Note: the PDK is modified. The flow below ran on IHP SG13G2 with a modified .lib file, in which the cells' delays, pin capacitances and power were randomly rescaled. The results are therefore not those of the original IHP SG13G2. The other PDK files (.lef, .gds, wire RC) are unchanged.

**config.mk**
```make
export PLATFORM = ihp-sg13g2
export DESIGN_NAME = id_ex_stage
export DESIGN_NICKNAME = d
export VERILOG_FILES = /design/src/rtl/cpu_pkg.sv /design/src/rtl/alu_decode.sv /design/src/rtl/id_ex_stage.sv
export SDC_FILE = /design/constraint.sdc
export NUM_CORES = 1
export LEC_CHECK = 0
export BUFFER_PORTS_ARGS = -buffer_cell sg13g2_buf_2
export CAP_MARGIN = 30
export CORE_AREA = 18 18 179 182
export DETAILED_ROUTE_END_ITERATION = 8
export DIE_AREA = 0 0 197 200
export LIB_FILES = /design/modified/sg13g2_stdcell_typ_1p20V_25C.lib
export PLACE_DENSITY = 0.77
export SLEW_MARGIN = 20
export SYNTH_ARGS = -nofsm -noshare
export SYNTH_HDL_FRONTEND = slang
export SYNTH_SLANG_ARGS = --single-unit
```
**constraint.sdc**
```tcl
create_clock -name clk -period 1.4 [get_ports clk]
set_input_delay 0.07 -clock clk [delete_from_list [all_inputs] [get_ports clk]]
set_output_delay 0.07 -clock clk [all_outputs]
set_load 0.01 [all_outputs]
```
**src/rtl/cpu_pkg.sv**
```systemverilog
// cpu_pkg: definitions shared by the decode/execute datapath.
//   - Default datapath and register-address widths.
//   - ALU opcode encodings. The ALU decodes the same values.
//   - MIPS primary opcode and R-type funct values used by the decoder.
//   - Pipeline-stage state type.
package cpu_pkg;

  localparam int DATA_W_DEF = 32;
  localparam int REG_AW_DEF = 5;

  // ALU opcodes
  localparam logic [3:0] ALU_AND = 4'b0000;
  localparam logic [3:0] ALU_OR  = 4'b0001;
  localparam logic [3:0] ALU_ADD = 4'b0010;
  localparam logic [3:0] ALU_SUB = 4'b0110;
  localparam logic [3:0] ALU_SLT = 4'b0111;
  localparam logic [3:0] ALU_NOR = 4'b1100;

  // Primary opcodes, instr[31:26]
  localparam logic [5:0] OP_RTYPE = 6'h00;
  localparam logic [5:0] OP_BEQ   = 6'h04;
  localparam logic [5:0] OP_ADDI  = 6'h08;
  localparam logic [5:0] OP_SLTI  = 6'h0A;
  localparam logic [5:0] OP_ANDI  = 6'h0C;
  localparam logic [5:0] OP_ORI   = 6'h0D;
  localparam logic [5:0] OP_LW    = 6'h23;
  localparam logic [5:0] OP_SW    = 6'h2B;

  // R-type funct codes, instr[5:0]
  localparam logic [5:0] FN_ADD  = 6'h20;
  localparam logic [5:0] FN_ADDU = 6'h21;
  localparam logic [5:0] FN_SUB  = 6'h22;
  localparam logic [5:0] FN_SUBU = 6'h23;
  localparam logic [5:0] FN_AND  = 6'h24;
  localparam logic [5:0] FN_OR   = 6'h25;
  localparam logic [5:0] FN_NOR  = 6'h27;
  localparam logic [5:0] FN_SLT  = 6'h2A;

  typedef enum logic {
    ST_EMPTY = 1'b0,
    ST_FULL  = 1'b1
  } stage_state_e;

endpackage

```
**src/rtl/alu_decode.sv**
```systemverilog
// alu_decode: combinational MIPS opcode/funct decoder for the ID/EX stage.
// Ports:
//   opcode, funct : instruction fields instr[31:26] and instr[5:0]
//   alu_op        : 4-bit ALU opcode (ALU_AND for an undecodable instruction)
//   imm_sel       : 1 selects the extended immediate as operand B, 0 selects rt
//   sign_ext      : 1 sign-extends the immediate, 0 zero-extends it
//   dest_sel      : 1 writes back to rd (R-type), 0 writes back to rt
//   wen           : instruction writes a register (before the $0 check)
//   illegal       : opcode/funct not recognised
module alu_decode
  import cpu_pkg::*;
(
  input  logic [5:0] opcode,
  input  logic [5:0] funct,
  output logic [3:0] alu_op,
  output logic       imm_sel,
  output logic       sign_ext,
  output logic       dest_sel,
  output logic       wen,
  output logic       illegal
);

  always_comb begin
    alu_op   = ALU_AND;
    imm_sel  = 1'b0;
    sign_ext = 1'b0;
    dest_sel = 1'b0;
    wen      = 1'b0;
    illegal  = 1'b0;
    case (opcode)
      OP_RTYPE: begin
        dest_sel = 1'b1;
        wen      = 1'b1;
        case (funct)
          FN_ADD, FN_ADDU: alu_op = ALU_ADD;
          FN_SUB, FN_SUBU: alu_op = ALU_SUB;
          FN_AND:          alu_op = ALU_AND;
          FN_OR:           alu_op = ALU_OR;
          FN_NOR:          alu_op = ALU_NOR;
          FN_SLT:          alu_op = ALU_SLT;
          default: begin
            illegal = 1'b1;
            wen     = 1'b0;
          end
        endcase
      end
      OP_ADDI, OP_LW: begin
        alu_op   = ALU_ADD;
        imm_sel  = 1'b1;
        sign_ext = 1'b1;
        wen      = 1'b1;
      end
      OP_SLTI: begin
        alu_op   = ALU_SLT;
        imm_sel  = 1'b1;
        sign_ext = 1'b1;
        wen      = 1'b1;
      end
      OP_ANDI: begin
        alu_op  = ALU_AND;
        imm_sel = 1'b1;
        wen     = 1'b1;
      end
      OP_ORI: begin
        alu_op  = ALU_OR;
        imm_sel = 1'b1;
        wen     = 1'b1;
      end
      OP_SW: begin
        // Address computation only; the store itself writes no register.
        alu_op   = ALU_ADD;
        imm_sel  = 1'b1;
        sign_ext = 1'b1;
      end
      OP_BEQ: begin
        // Branch compare: the ALU subtracts rt from rs.
        alu_op = ALU_SUB;
      end
      default: begin
        illegal = 1'b1;
      end
    endcase
  end

endmodule

```
**src/rtl/id_ex_stage.sv**
```systemverilog
// id_ex_stage: decode-to-execute pipeline stage feeding the ALU.
// Decodes opcode/funct, forwards EX/MEM and MEM/WB results onto rs/rt,
// selects operand B, and holds the result in a single-entry valid/ready
// buffer whose registers drive the ALU directly.
// Ports:
//   clk, rst                 : clock (rising edge), synchronous active-high reset
//   in_valid / in_ready      : upstream handshake (in_ready = !out_valid | out_ready)
//   opcode, funct, imm       : instruction fields
//   rs_addr, rt_addr, rd_addr: register specifiers
//   rs_data, rt_data         : register file read data
//   flush                    : drop the held and the incoming instruction
//   exmem_* / memwb_*        : writeback ports of the later stages, used for forwarding
//   out_valid / out_ready    : downstream handshake
//   alu_op, alu_a, alu_b     : ALU opcode and operands
//   dest_addr, dest_wen      : writeback register and its enable
//   illegal                  : undecodable instruction flag
module id_ex_stage
  import cpu_pkg::*;
#(
  parameter int DATA_W = DATA_W_DEF,
  parameter int REG_AW = REG_AW_DEF,
  parameter bit FWD_EN = 1'b1
) (
  input  logic              clk,
  input  logic              rst,
  input  logic              in_valid,
  output logic              in_ready,
  input  logic [5:0]        opcode,
  input  logic [5:0]        funct,
  input  logic [REG_AW-1:0] rs_addr,
  input  logic [REG_AW-1:0] rt_addr,
  input  logic [REG_AW-1:0] rd_addr,
  input  logic [DATA_W-1:0] rs_data,
  input  logic [DATA_W-1:0] rt_data,
  input  logic [15:0]       imm,
  input  logic              flush,
  input  logic              exmem_wen,
  input  logic [REG_AW-1:0] exmem_waddr,
  input  logic [DATA_W-1:0] exmem_wdata,
  input  logic              memwb_wen,
  input  logic [REG_AW-1:0] memwb_waddr,
  input  logic [DATA_W-1:0] memwb_wdata,
  output logic              out_valid,
  input  logic              out_ready,
  output logic [3:0]        alu_op,
  output logic [DATA_W-1:0] alu_a,
  output logic [DATA_W-1:0] alu_b,
  output logic [REG_AW-1:0] dest_addr,
  output logic              dest_wen,
  output logic              illegal
);

  // ---------------------------------------------------------------- decode
  logic [3:0] dec_alu_op;
  logic       dec_imm_sel;
  logic       dec_sign_ext;
  logic       dec_dest_sel;
  logic       dec_wen;
  logic       dec_illegal;

  alu_decode u_alu_decode (
    .opcode   (opcode),
    .funct    (funct),
    .alu_op   (dec_alu_op),
    .imm_sel  (dec_imm_sel),
    .sign_ext (dec_sign_ext),
    .dest_sel (dec_dest_sel),
    .wen      (dec_wen),
    .illegal  (dec_illegal)
  );

  // ------------------------------------------------------------ forwarding
  // Index 0 is rs, index 1 is rt.
  logic [REG_AW-1:0] src_addr [2];
  logic [DATA_W-1:0] src_rf   [2];
  logic [DATA_W-1:0] src_fwd  [2];

  assign src_addr[0] = rs_addr;
  assign src_addr[1] = rt_addr;
  assign src_rf[0]   = rs_data;
  assign src_rf[1]   = rt_data;

  genvar gi;
  generate
    for (gi = 0; gi < 2; gi++) begin : g_fwd
      if (FWD_EN) begin : g_mux
        logic ex_hit;
        logic wb_hit;
        // $0 is hard-wired to zero, so a pending write to it never forwards.
        assign ex_hit = exmem_wen && (exmem_waddr == src_addr[gi]) && (src_addr[gi] != '0);
        assign wb_hit = memwb_wen && (memwb_waddr == src_addr[gi]) && (src_addr[gi] != '0);
        // EX/MEM holds the younger result, so it is checked first.
        assign src_fwd[gi] = ex_hit ? exmem_wdata :
                             wb_hit ? memwb_wdata : src_rf[gi];
      end else begin : g_raw
        assign src_fwd[gi] = src_rf[gi];
      end
    end
  endgenerate

  // ----------------------------------------------------- operand B / dest
  logic [DATA_W-1:0] imm_ext;
  logic [DATA_W-1:0] alu_b_next;
  logic [REG_AW-1:0] dest_addr_next;
  logic              dest_wen_next;

  assign imm_ext        = dec_sign_ext ? {{(DATA_W-16){imm[15]}}, imm}
                                       : {{(DATA_W-16){1'b0}}, imm};
  assign alu_b_next     = dec_imm_sel ? imm_ext : src_fwd[1];
  assign dest_addr_next = dec_dest_sel ? rd_addr : rt_addr;
  assign dest_wen_next  = dec_wen && (dest_addr_next != '0);

  // ------------------------------------------------------- handshake FSM
  stage_state_e state_reg;
  stage_state_e state_next;
  logic         capture;

  assign out_valid = (state_reg == ST_FULL);
  assign in_ready  = (state_reg == ST_EMPTY) || out_ready;

  always_comb begin
    state_next = state_reg;
    capture    = 1'b0;
    if (flush) begin
      state_next = ST_EMPTY;
    end else if (in_valid && in_ready) begin
      capture    = 1'b1;
      state_next = ST_FULL;
    end else if (out_ready) begin
      state_next = ST_EMPTY;
    end
  end

  // ----------------------------------------------------- pipeline register
  logic [3:0]        alu_op_reg;
  logic [DATA_W-1:0] alu_a_reg;
  logic [DATA_W-1:0] alu_b_reg;
  logic [REG_AW-1:0] dest_addr_reg;
  logic              dest_wen_reg;
  logic              illegal_reg;

  always_ff @(posedge clk) begin
    if (rst) begin
      state_reg     <= ST_EMPTY;
      alu_op_reg    <= '0;
      alu_a_reg     <= '0;
      alu_b_reg     <= '0;
      dest_addr_reg <= '0;
      dest_wen_reg  <= 1'b0;
      illegal_reg   <= 1'b0;
    end else begin
      state_reg <= state_next;
      if (flush) begin
        // Data may stay stale, but a killed instruction must never write back.
        dest_wen_reg <= 1'b0;
      end else if (capture) begin
        alu_op_reg    <= dec_alu_op;
        alu_a_reg     <= src_fwd[0];
        alu_b_reg     <= alu_b_next;
        dest_addr_reg <= dest_addr_next;
        dest_wen_reg  <= dest_wen_next;
        illegal_reg   <= dec_illegal;
      end
    end
  end

  assign alu_op    = alu_op_reg;
  assign alu_a     = alu_a_reg;
  assign alu_b     = alu_b_reg;
  assign dest_addr = dest_addr_reg;
  assign dest_wen  = dest_wen_reg;
  assign illegal   = illegal_reg;

endmodule
```
**ihp-sg13g2_excerpts/config.mk**
```make
# From ihp-sg13g2/config.mk (excerpt)
# A value set with ?= is a default, which the design's own settings replace.
export DONT_USE_CELLS += \
sg13g2_lgcp_1 \
sg13g2_sighold \
sg13g2_slgcp_1 \
sg13g2_dfrbp_2
export MIN_ROUTING_LAYER    ?= Metal2
export MAX_ROUTING_LAYER    ?= Metal5
```
**ihp-sg13g2_excerpts/tech.lef**
```lef
# From ihp-sg13g2/lef/sg13g2_tech.lef (excerpt)
LAYER Metal2
  TYPE ROUTING ;
  DIRECTION VERTICAL ;
  PITCH 0.48 ;
  WIDTH 0.20 ;
END Metal2
LAYER Metal3
  TYPE ROUTING ;
  DIRECTION HORIZONTAL ;
  PITCH 0.42 ;
  WIDTH 0.20 ;
END Metal3
LAYER Metal4
  TYPE ROUTING ;
  DIRECTION VERTICAL ;
  PITCH 0.48 ;
  WIDTH 0.20 ;
END Metal4
LAYER Metal5
  TYPE ROUTING ;
  DIRECTION HORIZONTAL ;
  PITCH 0.42 ;
  WIDTH 0.20 ;
END Metal5
# From ihp-sg13g2/lef/sg13g2_stdcell.lef (excerpt)
SITE CoreSite
  CLASS CORE ;
  SIZE 0.48 BY 3.78 ;
END CoreSite
```
**ihp-sg13g2_excerpts/setRC.tcl**
```tcl
# From ihp-sg13g2/setRC.tcl (excerpt)
# kohm/um and pF/um, for estimates until the routed wires are extracted.
set_layer_rc -layer Metal2 -resistance 2.53519E-03 -capacitance 1.69121E-04
set_layer_rc -layer Metal3 -resistance 1.54329E-03 -capacitance 1.82832E-04
set_layer_rc -layer Metal4 -resistance 6.31424E-04 -capacitance 1.66454E-04
set_layer_rc -layer Metal5 -resistance 6.84051E-04 -capacitance 8.57431E-05
set_wire_rc -signal -resistance 2.07259E-03 -capacitance 1.73072E-04
set_wire_rc -clock -resistance 2.48603E-03 -capacitance 1.44812E-04
```
**ihp-sg13g2_excerpts/modified/cells.lib**
```liberty
/* modified .lib: these are not the original PDK's values */
/* Excerpt of the modified library that the flow read. It holds, for a selection of cell families,
   the type with the most total area after synthesis. Some cells of the worst setup path after
   synthesis are included. Some of that path's arcs have their delay table, with only the index
   points near the path's slews and loads. Of an arc's conditions, only those that set its delay on
   the path are kept. Further tables are examples, with their first few index points only.
   Everything else is left out. */
/* /design/modified/sg13g2_stdcell_typ_1p20V_25C.lib (modified) */
library (sg13g2_stdcell_typ_1p20V_25C) {
  delay_model : table_lookup;
  capacitive_load_unit (1,pf);
  leakage_power_unit : "1pW";
  time_unit : "1ns";
  voltage_unit : "1V";
  nom_voltage : 1.2;
  power_lut_template (POWER_7x7ds1) {
    variable_1 : input_transition_time;
    variable_2 : total_output_net_capacitance;
  }
  lu_table_template (TIMING_DELAY_7x7ds1) {
    variable_1 : input_net_transition;
    variable_2 : total_output_net_capacitance;
  }
  power_lut_template (passive_POWER_7x1ds1) {
    variable_1 : input_transition_time;
  }
  cell (sg13g2_a21oi_2) {
    area : 14.5152;
    pin (Y) {
      direction : "output";
      function : "!((A1*A2)+B1)";
      timing () {
        related_pin : "B1";
        timing_sense : negative_unate;
        timing_type : combinational;
        when : "(A1 * !A2)";
        cell_fall (TIMING_DELAY_7x7ds1) {
          index_1 ("0.0186, 0.0966");
          index_2 ("0.001, 0.0468");
          values ( \
            "0.0164333, 0.060606", \
            "0.0323592, 0.0983902" \
          );
        }
      }
    }
    pin (A1) {
      direction : "input";
      capacitance : 0.00819639;
      rise_capacitance : 0.00811894;
      fall_capacitance : 0.00827382;
    }
    pin (A2) {
      direction : "input";
      capacitance : 0.00857319;
      rise_capacitance : 0.00870162;
      fall_capacitance : 0.00844477;
    }
    pin (B1) {
      direction : "input";
      capacitance : 0.00795256;
      rise_capacitance : 0.00815213;
      fall_capacitance : 0.00775297;
    }
  }
  cell (sg13g2_a221oi_1) {
    area : 14.5152;
    cell_leakage_power : 151.542;
    pin (Y) {
      direction : "output";
      function : "!((A1*A2)+(B1*B2)+C1)";
      internal_power () {
        related_pin : "C1";
        rise_power (POWER_7x7ds1) {
          index_1 ("0.0186, 0.0966, 0.174");
          index_2 ("0.001, 0.0234, 0.039");
          values ( \
            "0.00360437, 0.00390657, 0.00390758", \
            "0.00346579, 0.00367544, 0.00370889", \
            "0.00359597, 0.00368022, 0.00365133" \
          );
        }
      }
    }
    pin (A1) {
      direction : "input";
      capacitance : 0.00418284;
      rise_capacitance : 0.00414716;
      fall_capacitance : 0.00421851;
    }
    pin (A2) {
      direction : "input";
      capacitance : 0.00423348;
      rise_capacitance : 0.00430157;
      fall_capacitance : 0.00416541;
    }
    pin (B1) {
      direction : "input";
      capacitance : 0.00412359;
      rise_capacitance : 0.00411186;
      fall_capacitance : 0.00413532;
    }
    pin (B2) {
      direction : "input";
      capacitance : 0.00425903;
      rise_capacitance : 0.0043502;
      fall_capacitance : 0.00416788;
    }
    pin (C1) {
      direction : "input";
      capacitance : 0.00402682;
      rise_capacitance : 0.00413605;
      fall_capacitance : 0.00391759;
    }
  }
  cell (sg13g2_and3_1) {
    area : 12.7008;
    cell_leakage_power : 180.394;
    pin (X) {
      direction : "output";
      function : "(A*B*C)";
      timing () {
        related_pin : "A";
        timing_sense : positive_unate;
        timing_type : combinational;
        cell_rise (TIMING_DELAY_7x7ds1) {
          index_1 ("0.0186, 0.0966, 0.174");
          index_2 ("0.001, 0.0234, 0.039");
          values ( \
            "0.111476, 0.20523, 0.259744", \
            "0.150908, 0.245294, 0.300166", \
            "0.179613, 0.275902, 0.330801" \
          );
        }
      }
    }
    pin (A) {
      direction : "input";
      capacitance : 0.00370215;
      rise_capacitance : 0.00369176;
      fall_capacitance : 0.00371253;
    }
    pin (B) {
      direction : "input";
      capacitance : 0.00367104;
      rise_capacitance : 0.00373253;
      fall_capacitance : 0.00360954;
    }
    pin (C) {
      direction : "input";
      capacitance : 0.00368282;
      rise_capacitance : 0.00376185;
      fall_capacitance : 0.00360379;
    }
  }
  cell (sg13g2_buf_2) {
    area : 9.072;
    cell_leakage_power : 292.287;
    pin (X) {
      direction : "output";
      function : "A";
    }
    pin (A) {
      direction : "input";
      capacitance : 0.00290738;
      rise_capacitance : 0.00295593;
      fall_capacitance : 0.00285883;
    }
  }
  cell (sg13g2_buf_8) {
    area : 23.5872;
    pin (X) {
      direction : "output";
      function : "A";
      timing () {
        related_pin : "A";
        timing_sense : positive_unate;
        timing_type : combinational;
        cell_rise (TIMING_DELAY_7x7ds1) {
          index_1 ("0.174, 0.3294");
          index_2 ("0.001, 0.1872");
          values ( \
            "0.100535, 0.165118", \
            "0.130767, 0.199144" \
          );
        }
      }
    }
    pin (A) {
      direction : "input";
      capacitance : 0.00950802;
      rise_capacitance : 0.00966682;
      fall_capacitance : 0.00934922;
    }
  }
  cell (sg13g2_dfrbpq_1) {
    area : 48.9888;
    cell_leakage_power : 694.302;
    pin (Q) {
      direction : "output";
      function : "IQ";
      timing () {
        related_pin : "CLK";
        timing_sense : non_unate;
        timing_type : rising_edge;
        cell_fall (TIMING_DELAY_7x7ds1) {
          index_1 ("0.0186, 0.0966, 0.174");
          index_2 ("0.001, 0.0234");
          values ( \
            "0.182056, 0.246759", \
            "0.226435, 0.291287", \
            "0.256269, 0.321086" \
          );
        }
      }
    }
    pin (CLK) {
      direction : "input";
      capacitance : 0.00329592;
      rise_capacitance : 0.00353353;
      fall_capacitance : 0.00301871;
      internal_power () {
        rise_power (passive_POWER_7x1ds1) {
          index_1 ("0.0186, 0.0966, 0.174");
          values ( \
            "0.00950025, 0.00916803, 0.00919073" \
          );
        }
      }
    }
    pin (D) {
      direction : "input";
      capacitance : 0.00168935;
      rise_capacitance : 0.00167734;
      fall_capacitance : 0.00170137;
    }
    pin (RESET_B) {
      direction : "input";
      capacitance : 0.00605313;
      rise_capacitance : 0.00606494;
      fall_capacitance : 0.00604327;
    }
    ff (IQ,IQN) {
      clear : "RESET_B'";
      clocked_on : "CLK";
      next_state : "D";
    }
  }
  cell (sg13g2_inv_1) {
    area : 5.4432;
    cell_leakage_power : 102.065;
    pin (Y) {
      direction : "output";
      function : "!(A)";
      timing () {
        related_pin : "A";
        timing_sense : negative_unate;
        timing_type : combinational;
        cell_rise (TIMING_DELAY_7x7ds1) {
          index_1 ("0.0186, 0.0966");
          index_2 ("0.001, 0.0234, 0.039");
          values ( \
            "0.0178913, 0.0738603, 0.111479", \
            "0.0346551, 0.11082, 0.149938" \
          );
        }
      }
    }
    pin (A) {
      direction : "input";
      capacitance : 0.00349829;
      rise_capacitance : 0.00356142;
      fall_capacitance : 0.00343517;
    }
  }
  cell (sg13g2_mux2_1) {
    area : 18.144;
    cell_leakage_power : 266.046;
    pin (X) {
      direction : "output";
      function : "(!S*A0)+(S*A1)";
      timing () {
        related_pin : "A0";
        timing_sense : positive_unate;
        timing_type : combinational;
        cell_rise (TIMING_DELAY_7x7ds1) {
          index_1 ("0.0186, 0.0966, 0.174");
          index_2 ("0.001, 0.0234, 0.039");
          values ( \
            "0.102647, 0.1944, 0.252074", \
            "0.148788, 0.240974, 0.298773", \
            "0.180187, 0.273533, 0.331518" \
          );
        }
      }
    }
    pin (A0) {
      direction : "input";
      capacitance : 0.0040318;
      rise_capacitance : 0.00409336;
      fall_capacitance : 0.00397022;
    }
    pin (A1) {
      direction : "input";
      capacitance : 0.00418268;
      rise_capacitance : 0.00424401;
      fall_capacitance : 0.00412136;
    }
    pin (S) {
      direction : "input";
      capacitance : 0.00732295;
      rise_capacitance : 0.00739006;
      fall_capacitance : 0.00725584;
    }
  }
  cell (sg13g2_nand2b_2) {
    area : 14.5152;
    pin (Y) {
      direction : "output";
      function : "!(!A_N*B)";
      timing () {
        related_pin : "B";
        timing_sense : negative_unate;
        timing_type : combinational;
        cell_rise (TIMING_DELAY_7x7ds1) {
          index_1 ("0.0186, 0.0966");
          index_2 ("0.001, 0.0468");
          values ( \
            "0.0194338, 0.0830492", \
            "0.0371196, 0.124063" \
          );
        }
      }
    }
    pin (A_N) {
      direction : "input";
      capacitance : 0.00266161;
      rise_capacitance : 0.00270083;
      fall_capacitance : 0.00262241;
    }
    pin (B) {
      direction : "input";
      capacitance : 0.00679495;
      rise_capacitance : 0.00690714;
      fall_capacitance : 0.00668276;
    }
  }
  cell (sg13g2_nand3b_1) {
    area : 12.7008;
    cell_leakage_power : 147.976;
    pin (Y) {
      direction : "output";
      function : "!(!A_N*B*C)";
    }
    pin (A_N) {
      direction : "input";
      capacitance : 0.0026893;
      rise_capacitance : 0.00272555;
      fall_capacitance : 0.00265303;
    }
    pin (B) {
      direction : "input";
      capacitance : 0.00359744;
      rise_capacitance : 0.00372534;
      fall_capacitance : 0.00346953;
    }
    pin (C) {
      direction : "input";
      capacitance : 0.00361771;
      rise_capacitance : 0.00376449;
      fall_capacitance : 0.00347092;
    }
  }
  cell (sg13g2_nand4_1) {
    area : 10.8864;
    pin (Y) {
      direction : "output";
      function : "!(A*B*C*D)";
      timing () {
        related_pin : "C";
        timing_sense : negative_unate;
        timing_type : combinational;
        cell_fall (TIMING_DELAY_7x7ds1) {
          index_1 ("0.0186, 0.0966, 0.174");
          index_2 ("0.001, 0.0234");
          values ( \
            "0.0760221, 0.246829", \
            "0.100646, 0.275618", \
            "0.117852, 0.300643" \
          );
        }
      }
    }
    pin (A) {
      direction : "input";
      capacitance : 0.00347395;
      rise_capacitance : 0.00351199;
      fall_capacitance : 0.00343589;
    }
    pin (B) {
      direction : "input";
      capacitance : 0.00364251;
      rise_capacitance : 0.00375945;
      fall_capacitance : 0.00352556;
    }
    pin (C) {
      direction : "input";
      capacitance : 0.00366517;
      rise_capacitance : 0.00379749;
      fall_capacitance : 0.00353286;
    }
    pin (D) {
      direction : "input";
      capacitance : 0.0036292;
      rise_capacitance : 0.00377674;
      fall_capacitance : 0.00348168;
    }
  }
  cell (sg13g2_nor2_1) {
    area : 7.2576;
    cell_leakage_power : 153.408;
    pin (Y) {
      direction : "output";
      function : "!(A+B)";
    }
    pin (A) {
      direction : "input";
      capacitance : 0.0031319;
      rise_capacitance : 0.00310255;
      fall_capacitance : 0.00316126;
    }
    pin (B) {
      direction : "input";
      capacitance : 0.00300663;
      rise_capacitance : 0.00308255;
      fall_capacitance : 0.0029307;
    }
  }
  cell (sg13g2_nor3_2) {
    area : 16.3296;
    pin (Y) {
      direction : "output";
      function : "!(A+B+C)";
      timing () {
        related_pin : "C";
        timing_sense : negative_unate;
        timing_type : combinational;
        cell_rise (TIMING_DELAY_7x7ds1) {
          index_1 ("0.0966, 0.174");
          index_2 ("0.001, 0.0468, 0.078");
          values ( \
            "0.0764801, 0.311123, 0.462868", \
            "0.0921702, 0.344793, 0.496475" \
          );
        }
      }
    }
    pin (A) {
      direction : "input";
      capacitance : 0.00593248;
      rise_capacitance : 0.00586473;
      fall_capacitance : 0.00600023;
    }
    pin (B) {
      direction : "input";
      capacitance : 0.00592435;
      rise_capacitance : 0.00592265;
      fall_capacitance : 0.00592604;
    }
    pin (C) {
      direction : "input";
      capacitance : 0.00573901;
      rise_capacitance : 0.00591544;
      fall_capacitance : 0.00556256;
    }
  }
  cell (sg13g2_o21ai_1) {
    area : 9.072;
    cell_leakage_power : 196.292;
    pin (Y) {
      direction : "output";
      function : "!((A1+A2)*B1)";
      timing () {
        related_pin : "B1";
        timing_sense : negative_unate;
        timing_type : combinational;
        when : "(!A1 * A2)";
        cell_rise (TIMING_DELAY_7x7ds1) {
          index_1 ("0.0186, 0.0966");
          index_2 ("0.001, 0.0234");
          values ( \
            "0.0288324, 0.114249", \
            "0.0549912, 0.161982" \
          );
        }
      }
      internal_power () {
        related_pin : "B1";
        rise_power (POWER_7x7ds1) {
          index_1 ("0.0186, 0.0966");
          index_2 ("0.001, 0.0234, 0.039");
          values ( \
            "0.00215767, 0.00281199, 0.00280227", \
            "0.00196227, 0.00251127, 0.00256092" \
          );
        }
      }
    }
    pin (A1) {
      direction : "input";
      capacitance : 0.00337155;
      rise_capacitance : 0.00346418;
      fall_capacitance : 0.00327892;
    }
    pin (A2) {
      direction : "input";
      capacitance : 0.0033406;
      rise_capacitance : 0.00352754;
      fall_capacitance : 0.00315366;
    }
    pin (B1) {
      direction : "input";
      capacitance : 0.00320963;
      rise_capacitance : 0.00329962;
      fall_capacitance : 0.00311964;
    }
  }
  cell (sg13g2_or2_1) {
    area : 9.072;
    cell_leakage_power : 158.555;
    pin (X) {
      direction : "output";
      function : "(A+B)";
      timing () {
        related_pin : "A";
        timing_sense : positive_unate;
        timing_type : combinational;
        cell_rise (TIMING_DELAY_7x7ds1) {
          index_1 ("0.0186, 0.0966");
          index_2 ("0.001, 0.0234, 0.039");
          values ( \
            "0.0546757, 0.118671, 0.160801", \
            "0.0907245, 0.155227, 0.197409" \
          );
        }
      }
    }
    pin (A) {
      direction : "input";
      capacitance : 0.00249344;
      rise_capacitance : 0.00248389;
      fall_capacitance : 0.00250297;
    }
    pin (B) {
      direction : "input";
      capacitance : 0.00232009;
      rise_capacitance : 0.00237245;
      fall_capacitance : 0.00226772;
    }
  }
  cell (sg13g2_tiehi) {
    area : 7.2576;
    cell_leakage_power : 91.7444;
    pin (L_HI) {
      direction : "output";
      function : "1";
    }
  }
  cell (sg13g2_xor2_1) {
    area : 14.5152;
    cell_leakage_power : 216.236;
    pin (X) {
      direction : "output";
      function : "(A^B)";
      timing () {
        related_pin : "A";
        timing_sense : non_unate;
        timing_type : combinational;
        cell_rise (TIMING_DELAY_7x7ds1) {
          index_1 ("0.0186, 0.0966, 0.174");
          index_2 ("0.001, 0.0234, 0.039");
          values ( \
            "0.0775186, 0.25168, 0.370964", \
            "0.115288, 0.295372, 0.415044", \
            "0.138402, 0.332152, 0.452825" \
          );
        }
      }
    }
    pin (A) {
      direction : "input";
      capacitance : 0.00637725;
      rise_capacitance : 0.00645315;
      fall_capacitance : 0.00630134;
    }
    pin (B) {
      direction : "input";
      capacitance : 0.00570053;
      rise_capacitance : 0.00579061;
      fall_capacitance : 0.00561044;
    }
  }
}
```
(results with the modified .lib)
[After elaboration in Yosys (flattened, before gate mapping)]
Index checks and enable logic that the tools add are counted.
Storage, ports and cells
  register bits after elaboration: 76
  bits in latches: 0
  bits in writable memories: 0
  memory bits (read-only): 0
  input bits: 188
  output and inout bits: 77
  word-level logic and storage cells: 74
  memories: 0
Cells by class
  add/subtract/negate cells: 0
  multiply operators: 0
  div/mod/pow operators: 0
  order comparisons: 0
  eq/ne operators: 19
  shift operators: 0
  mux-type cells: 20
  bitwise logic cells: 2
  reduce and logical (&&, ||, !) cells: 26
Operator list (number)
  $mux 32: 6
  $eq 6x6->1 const B: 10
  $pmux 4 s5: 2
  $eq 6x4->1 const B: 4
  $eq 5x5->1: 4
  $reduce_bool 5->1: 3
  $logic_and 1x1->1: 10
  $mux 1: 9
  $reduce_or 8->1: 1
  $reduce_or 7->1: 1
  $eq 6x3->1 const B: 1
  $logic_not 6->1: 1
  $reduce_or 2->1: 3
  $reduce_or 6->1: 1
  $mux 5: 1
  $reduce_or 5->1: 1
  $pmux 1 s2: 2
  $reduce_or 4->1: 1
  $reduce_or 3->1: 1
  $not 1->1: 2
  $reduce_and 2->1: 1
  $reduce_bool 2->1: 1
  $logic_or 1x1->1: 1

[Depth between registers and ports, before layout]
  depth in word-level cells: 6
  mapped depth: 8
  gate-level depth less buffers: 5

[Cells and area by module]
A second synthesis with hierarchy kept.
Second synthesis, totals
  cell total of the unflattened synthesis: 689
  area total of the unflattened synthesis: 10212.0 um2
Modules (own cells, without submodules)
  id_ex_stage: times used 1, cells each 639, area each 9720.3 um2, seq. area each 3723.1 um2
  alu_decode: times used 1, cells each 50, area each 491.7 um2, seq. area each 0.0 um2

[Worst setup path after synthesis]
No wires, ideal clock.
  path kind: register to register
  from: register state_reg, in the netlist out_valid
  to: register alu_b_reg[22], in the netlist alu_b[22]
  arrival time: 967 ps
  data required time: 1246 ps
  setup slack: 279 ps
  cell stages (with the launch flop): 7
  path buffers: 1
  clock period less this slack: 1121 ps
  cell sequence: dfrbpq_1 > nand2b_2 > nand4_1 > nor3_2 > buf_8 > a21oi_2 > o21ai_1
On the way
  cells in the longest elaborated chain, start to end: 6
RTL lines
  from (decl): RTL line id_ex_stage.sv:114  | stage_state_e state_reg;
  from (signal assigned): RTL line id_ex_stage.sv:152  | state_reg <= state_next;
  $not 1->1: RTL line id_ex_stage.sv:119  | assign in_ready = (state_reg == ST_EMPTY) || out_ready;
  $logic_or 1x1->1: RTL line id_ex_stage.sv:119
  named net in_ready: RTL line id_ex_stage.sv:27  | output logic in_ready,
  $logic_and 1x1->1: RTL line id_ex_stage.sv:126  | end else if (in_valid && in_ready) begin
  $mux 1: RTL line id_ex_stage.sv:126
  $mux 1: RTL line id_ex_stage.sv:124  | if (flush) begin
  $reduce_and 2->1 (no source line)
  to (signal assigned): RTL line id_ex_stage.sv:159  | alu_b_reg <= alu_b_next;
  to (decl): RTL line id_ex_stage.sv:137  | logic [DATA_W-1:0] alu_b_reg;
The timed path passes the listed nets, and every way through them passes these cells.
A chain may end at the register's enable or synchronous reset.

[Worst setup path after layout]
  from: register state_reg, in the netlist out_valid
  to: register alu_a_reg[21], in the netlist alu_a[21]
On the way
  cells in the longest elaborated chain, start to end: 6
RTL lines
  $not 1->1: RTL line id_ex_stage.sv:119
  $logic_or 1x1->1: RTL line id_ex_stage.sv:119
  $logic_and 1x1->1: RTL line id_ex_stage.sv:126
  $mux 1: RTL line id_ex_stage.sv:126
  $mux 1: RTL line id_ex_stage.sv:124
  $reduce_and 2->1 (no source line)
  to (signal assigned): RTL line id_ex_stage.sv:158  | alu_a_reg <= src_fwd[0];
  to (decl): RTL line id_ex_stage.sv:136  | logic [DATA_W-1:0] alu_a_reg;
Every way passes these cells.

[Cells and area after synthesis, for the excerpt's cell types]
Instances and area
  dfrbpq_1: number 76, area of all instances 3723.1 um2
  a221oi_1: number 68, area of all instances 987.0 um2
  o21ai_1: number 99, area of all instances 898.1 um2
  and3_1: number 50, area of all instances 635.0 um2
  nand3b_1: number 33, area of all instances 419.1 um2
  buf_2: number 31, area of all instances 281.2 um2
  a21oi_2: number 10, area of all instances 145.2 um2
  xor2_1: number 10, area of all instances 145.2 um2
  nor2_1: number 19, area of all instances 137.9 um2
  mux2_1: number 5, area of all instances 90.7 um2
  buf_8: number 3, area of all instances 70.8 um2
  inv_1: number 8, area of all instances 43.5 um2
  or2_1: number 4, area of all instances 36.3 um2
  nand4_1: number 3, area of all instances 32.7 um2
  nor3_2: number 1, area of all instances 16.3 um2
  nand2b_2: number 1, area of all instances 14.5 um2
  tiehi: number 1, area of all instances 7.3 um2
  other types (20): number 265, area of all instances 2472.4 um2
  all cells: number 687, area of all instances 10156.4 um2

[Worst setup path after synthesis, arc by arc]
No wires, ideal clock.
Launch
  path kind: register to register
  launch clock arrival: 0.0000 ns
Arcs
  dfrbpq_1: pins CLK->Q, edges rise->fall, input slew 0.0000 ns, output load 0.0167 pF, cell delay 0.2168 ns, arrival at the output 0.2168 ns
  nand2b_2: pins B->Y, edges fall->rise, input slew 0.0702 ns, output load 0.0291 pF, cell delay 0.0796 ns, arrival at the output 0.2964 ns
  nand4_1: pins C->Y, edges rise->fall, input slew 0.0725 ns, output load 0.0124 pF, cell delay 0.1818 ns, arrival at the output 0.4782 ns
  nor3_2: pins C->Y, edges fall->rise, input slew 0.1655 ns, output load 0.0346 pF, cell delay 0.2744 ns, arrival at the output 0.7526 ns
  buf_8: pins A->X, edges rise->rise, input slew 0.2836 ns, output load 0.0815 pF, cell delay 0.1509 ns, arrival at the output 0.9035 ns
  a21oi_2: pins B1->Y, edges rise->fall, input slew 0.0531 ns, output load 0.0031 pF, cell delay 0.0260 ns, arrival at the output 0.9295 ns
  o21ai_1: pins B1->Y, edges fall->rise, input slew 0.0372 ns, output load 0.0017 pF, cell delay 0.0378 ns, arrival at the output 0.9673 ns
End of the path
  arrival time: 0.9673 ns
  data required time: 1.2459 ns
  setup slack: 0.2786 ns

(results with the modified .lib)
==> flow_summary.toml <==
[min_path]
hp-start = "imm[5]"
whs_endpoint = "alu_b[5]"
hold_depth = 3
hp-class = "input pin to flop"

[clock_tree]
cts.sinks = 76
cts_resized = 0
clkTransAtPathRegs_ps = 20
cts_htree_levels = 4
clk_root_buffer_cell = "buf_8"
postCtsSetupRepairBufs = 0
clk_latency_ps = 260
cts_buffer_depth = 2
numCtsBuffers = 17
hold_buffers = 7
cts_tree = "built"

[global_route]
overflow = 0
grt_pass1_wl_mm = 49.6
grt_max_degree = 17
antenna_found_initial = 0
grt_pass1_vias = 6771
grt_usage_pct = 11.4

[layout]
final_util_pct = 55.3
multi_input_area_um2 = 5650
drive_gt1_share_pct = 31.7
ff_latch_area_um2 = 3720
diodes = 0
nets = 1279
area_delta_synth_final_pct = 41.8
fin_area_um2 = 14400
fillers = 1517
stdcell_count = 1093

[timing]
tightestPinTransition_ps = 268
drv_fanout = 1
relSlewSlack_pct = 89.3
hold_viol_final = 0
finalWorstSetupSlack_ps = 173
finalSetupViolCount = 0
finalCritPeriodShare_pct = 87.6
fin_crit_ps = 1230
tns_ps = 0
fin_worst_skew_ps = 4.12
fmax_mhz = 815
maxSlewViolCount = 0
rsz0062_at_grt = "no"

[synth]
yosysMostFrequentCell = "o21ai_1"
yosys_warnings = 1
ys.flop_type = "dfrbpq_1"
avgSynthCellArea_um2 = 14.8
synth.top_cells.by_count = "o21ai_1 (99), dfrbpq_1 (76), a221oi_1 (68)"
synth_area_um2 = 10200
synth_top_area_share_pct = 36.7
synth_cell_types = 37
synth_cells = 687
synth_top_area_cell = "dfrbpq_1"
synth-seq-cells = 76
ys_seq_area_share_pct = 36.7
synthTopCellsByArea = "dfrbpq_1 (37%), a221oi_1 (9.7%), o21ai_1 (8.8%), and3_1 (6.3%), nand3b_1 (4.1%)"

[die]
rows = 43
initial_core_util_pct = 39.0
dieArea_um2 = 39400
die_w_um = 197
num_io_pins = 265
chipHeight_um = 200
num_tap_cells = 0
core-area_um2 = 26100

[critical_path]
reg2reg_depth = 7
end_kind = "flop"
r2r_setup_slack_ps = 170
cp_cell_sequence = "nand2b_2, nand2_1, nor2b_1, buf_2, buf_1, o21ai_1, o21ai_1"
critical_path.slowest_cell = "dfrbpq_1"
path_max_fanout = 8
critPathTopFamily = "buffers and inverters"
setup.worst_path.class = "flop to flop"
required_ps = 1500
cpPeakStageDelay_ps = 220
cp_data_arrival_time_ps = 1320
path_buf_inv = 2
r2r_start = "out_valid"
r2r_end = "alu_a[21]"
path_common_cell = "o21ai_1"
cp-start-kind = "flop"

[power_and_ir_drop]
ir_worst_vdd_mv = 5.94
p_leak_nw = 1260
power.density_nw_per_um2 = 540

[placed_design]
place_congestion = 0.573
hpwlAfterDp_mm = 29.2
postPlaceCellArea_um2 = 13500
io_buffers = 264
post-place-ws_ps = 39.8
placed_cells = 1064

[route]
ant_nets = 0
drc = 0
vias_per_cell = 6.22
num_vias = 6799
dr.first_iter.drc_count = 484
post_drt_wl_per_cell_um = 31.7
routed_wl_mm = 34.7
first_pass_iters = 5

[run]
cap_violations = 0

[status]
status = "finished with violations"
violations = "fanout limit"
==> per-stage QoR <==
stage | hold slack [ps] | power (mW)
2_1_floorplan | 188 | 3.44
3_3_place_gp | 261 | 4.14
3_5_place_dp | 266 | 4.16
4_1_cts | 1.11 | 7.82
5_1_grt | 2.65 | 8.03
6_report | 10.7 | 7.78
==> layout by cell type (no fill, tap or decap), drive strengths merged, types with 8 or more instances in the layout <==
| master | count |
|---|---|
| nand2 | 45 |
| xor2 | 10 |
| a22oi | 17 |
| a221oi | 68 |
| and2 | 21 |
| nor2 | 19 |
| dfrbpq | 76 |
| nand3b | 33 |
| inv | 12 |
| a21oi | 34 |
| dlygate4sd3 | 8 |
| nand2b | 38 |
| and3 | 51 |
| buf | 395 |
| o21ai | 99 |
| nand3 | 43 |
| tiehi | 76 |
| nor3 | 10 |
==> layout make-up <==
cell class	instances	area share, %
Multi-Input combinational cell	526	39.2
Sequential cell	76	25.9
Timing Repair Buffer	386	25.4
Clock buffer	17	5.20
Tie cell	76	3.83
Inverter	8	0.302
Clock inverter	4	0.151
==> per-layer routing <==
layer / up-vias / track usage (%) / routed length [um] / share of wire [%]
Metal1: 3340 / - / - / -
Metal2: 3109 / 29.6 / 17500 / 50
Metal3: 346 / 17.5 / 14900 / 43
Metal4: 4 / 0.230 / 2360 / 6.8
Metal5: - / 0 / 2 / 0.0058
==> logic make-up (layout without fill, tap and decap cells) <==
kind of cell,count (synthesis),after routing,share of synthesized area (%)
mux,5,5,0.893
buf+inv,84,415,7.63
flops,76,76,36.7
xor+xnor,17,17,2.43
simple gates,284,284,28.1
other cells,1,76,0.0715
compound gates,220,220,24.2
==> worst reg2reg max path, stage by stage (launching register included) <==
cell and delay, ps:
dfrbpq_1 220, nand2b_2 80, nand2_1 80, nor2b_1 130, buf_2 160, buf_1 180
o21ai_1 100, o21ai_1 130
==> report_power, final <==
part / switching (mW) / total [mW] / internal, mW
combinational: 0.637 / 1.39 / 0.751
clock: 0.837 / 3.60 / 2.76
sequential: 0.0848 / 2.80 / 2.71
total: 1.56 / 7.78 / 6.22
==> how the worst max path moves through the flow <==
| stage | from | slack [ps] | depth (start not counted) | to |
|---|---|---|---|---|
| floorplan | out_valid | 280 | 6 | alu_b[22] |
| global placement | memwb_waddr[0] | 50 | 8 | alu_a[3] |
| detailed placement | exmem_waddr[0] | 40 | 8 | alu_a[1] |
| CTS | out_valid | 180 | 7 | alu_a[21] |
| global route | out_valid | 70 | 7 | alu_a[21] |
| finish | out_valid | 170 | 7 | alu_a[21] |
No activity file was read; power rests on OpenSTA's default activity.
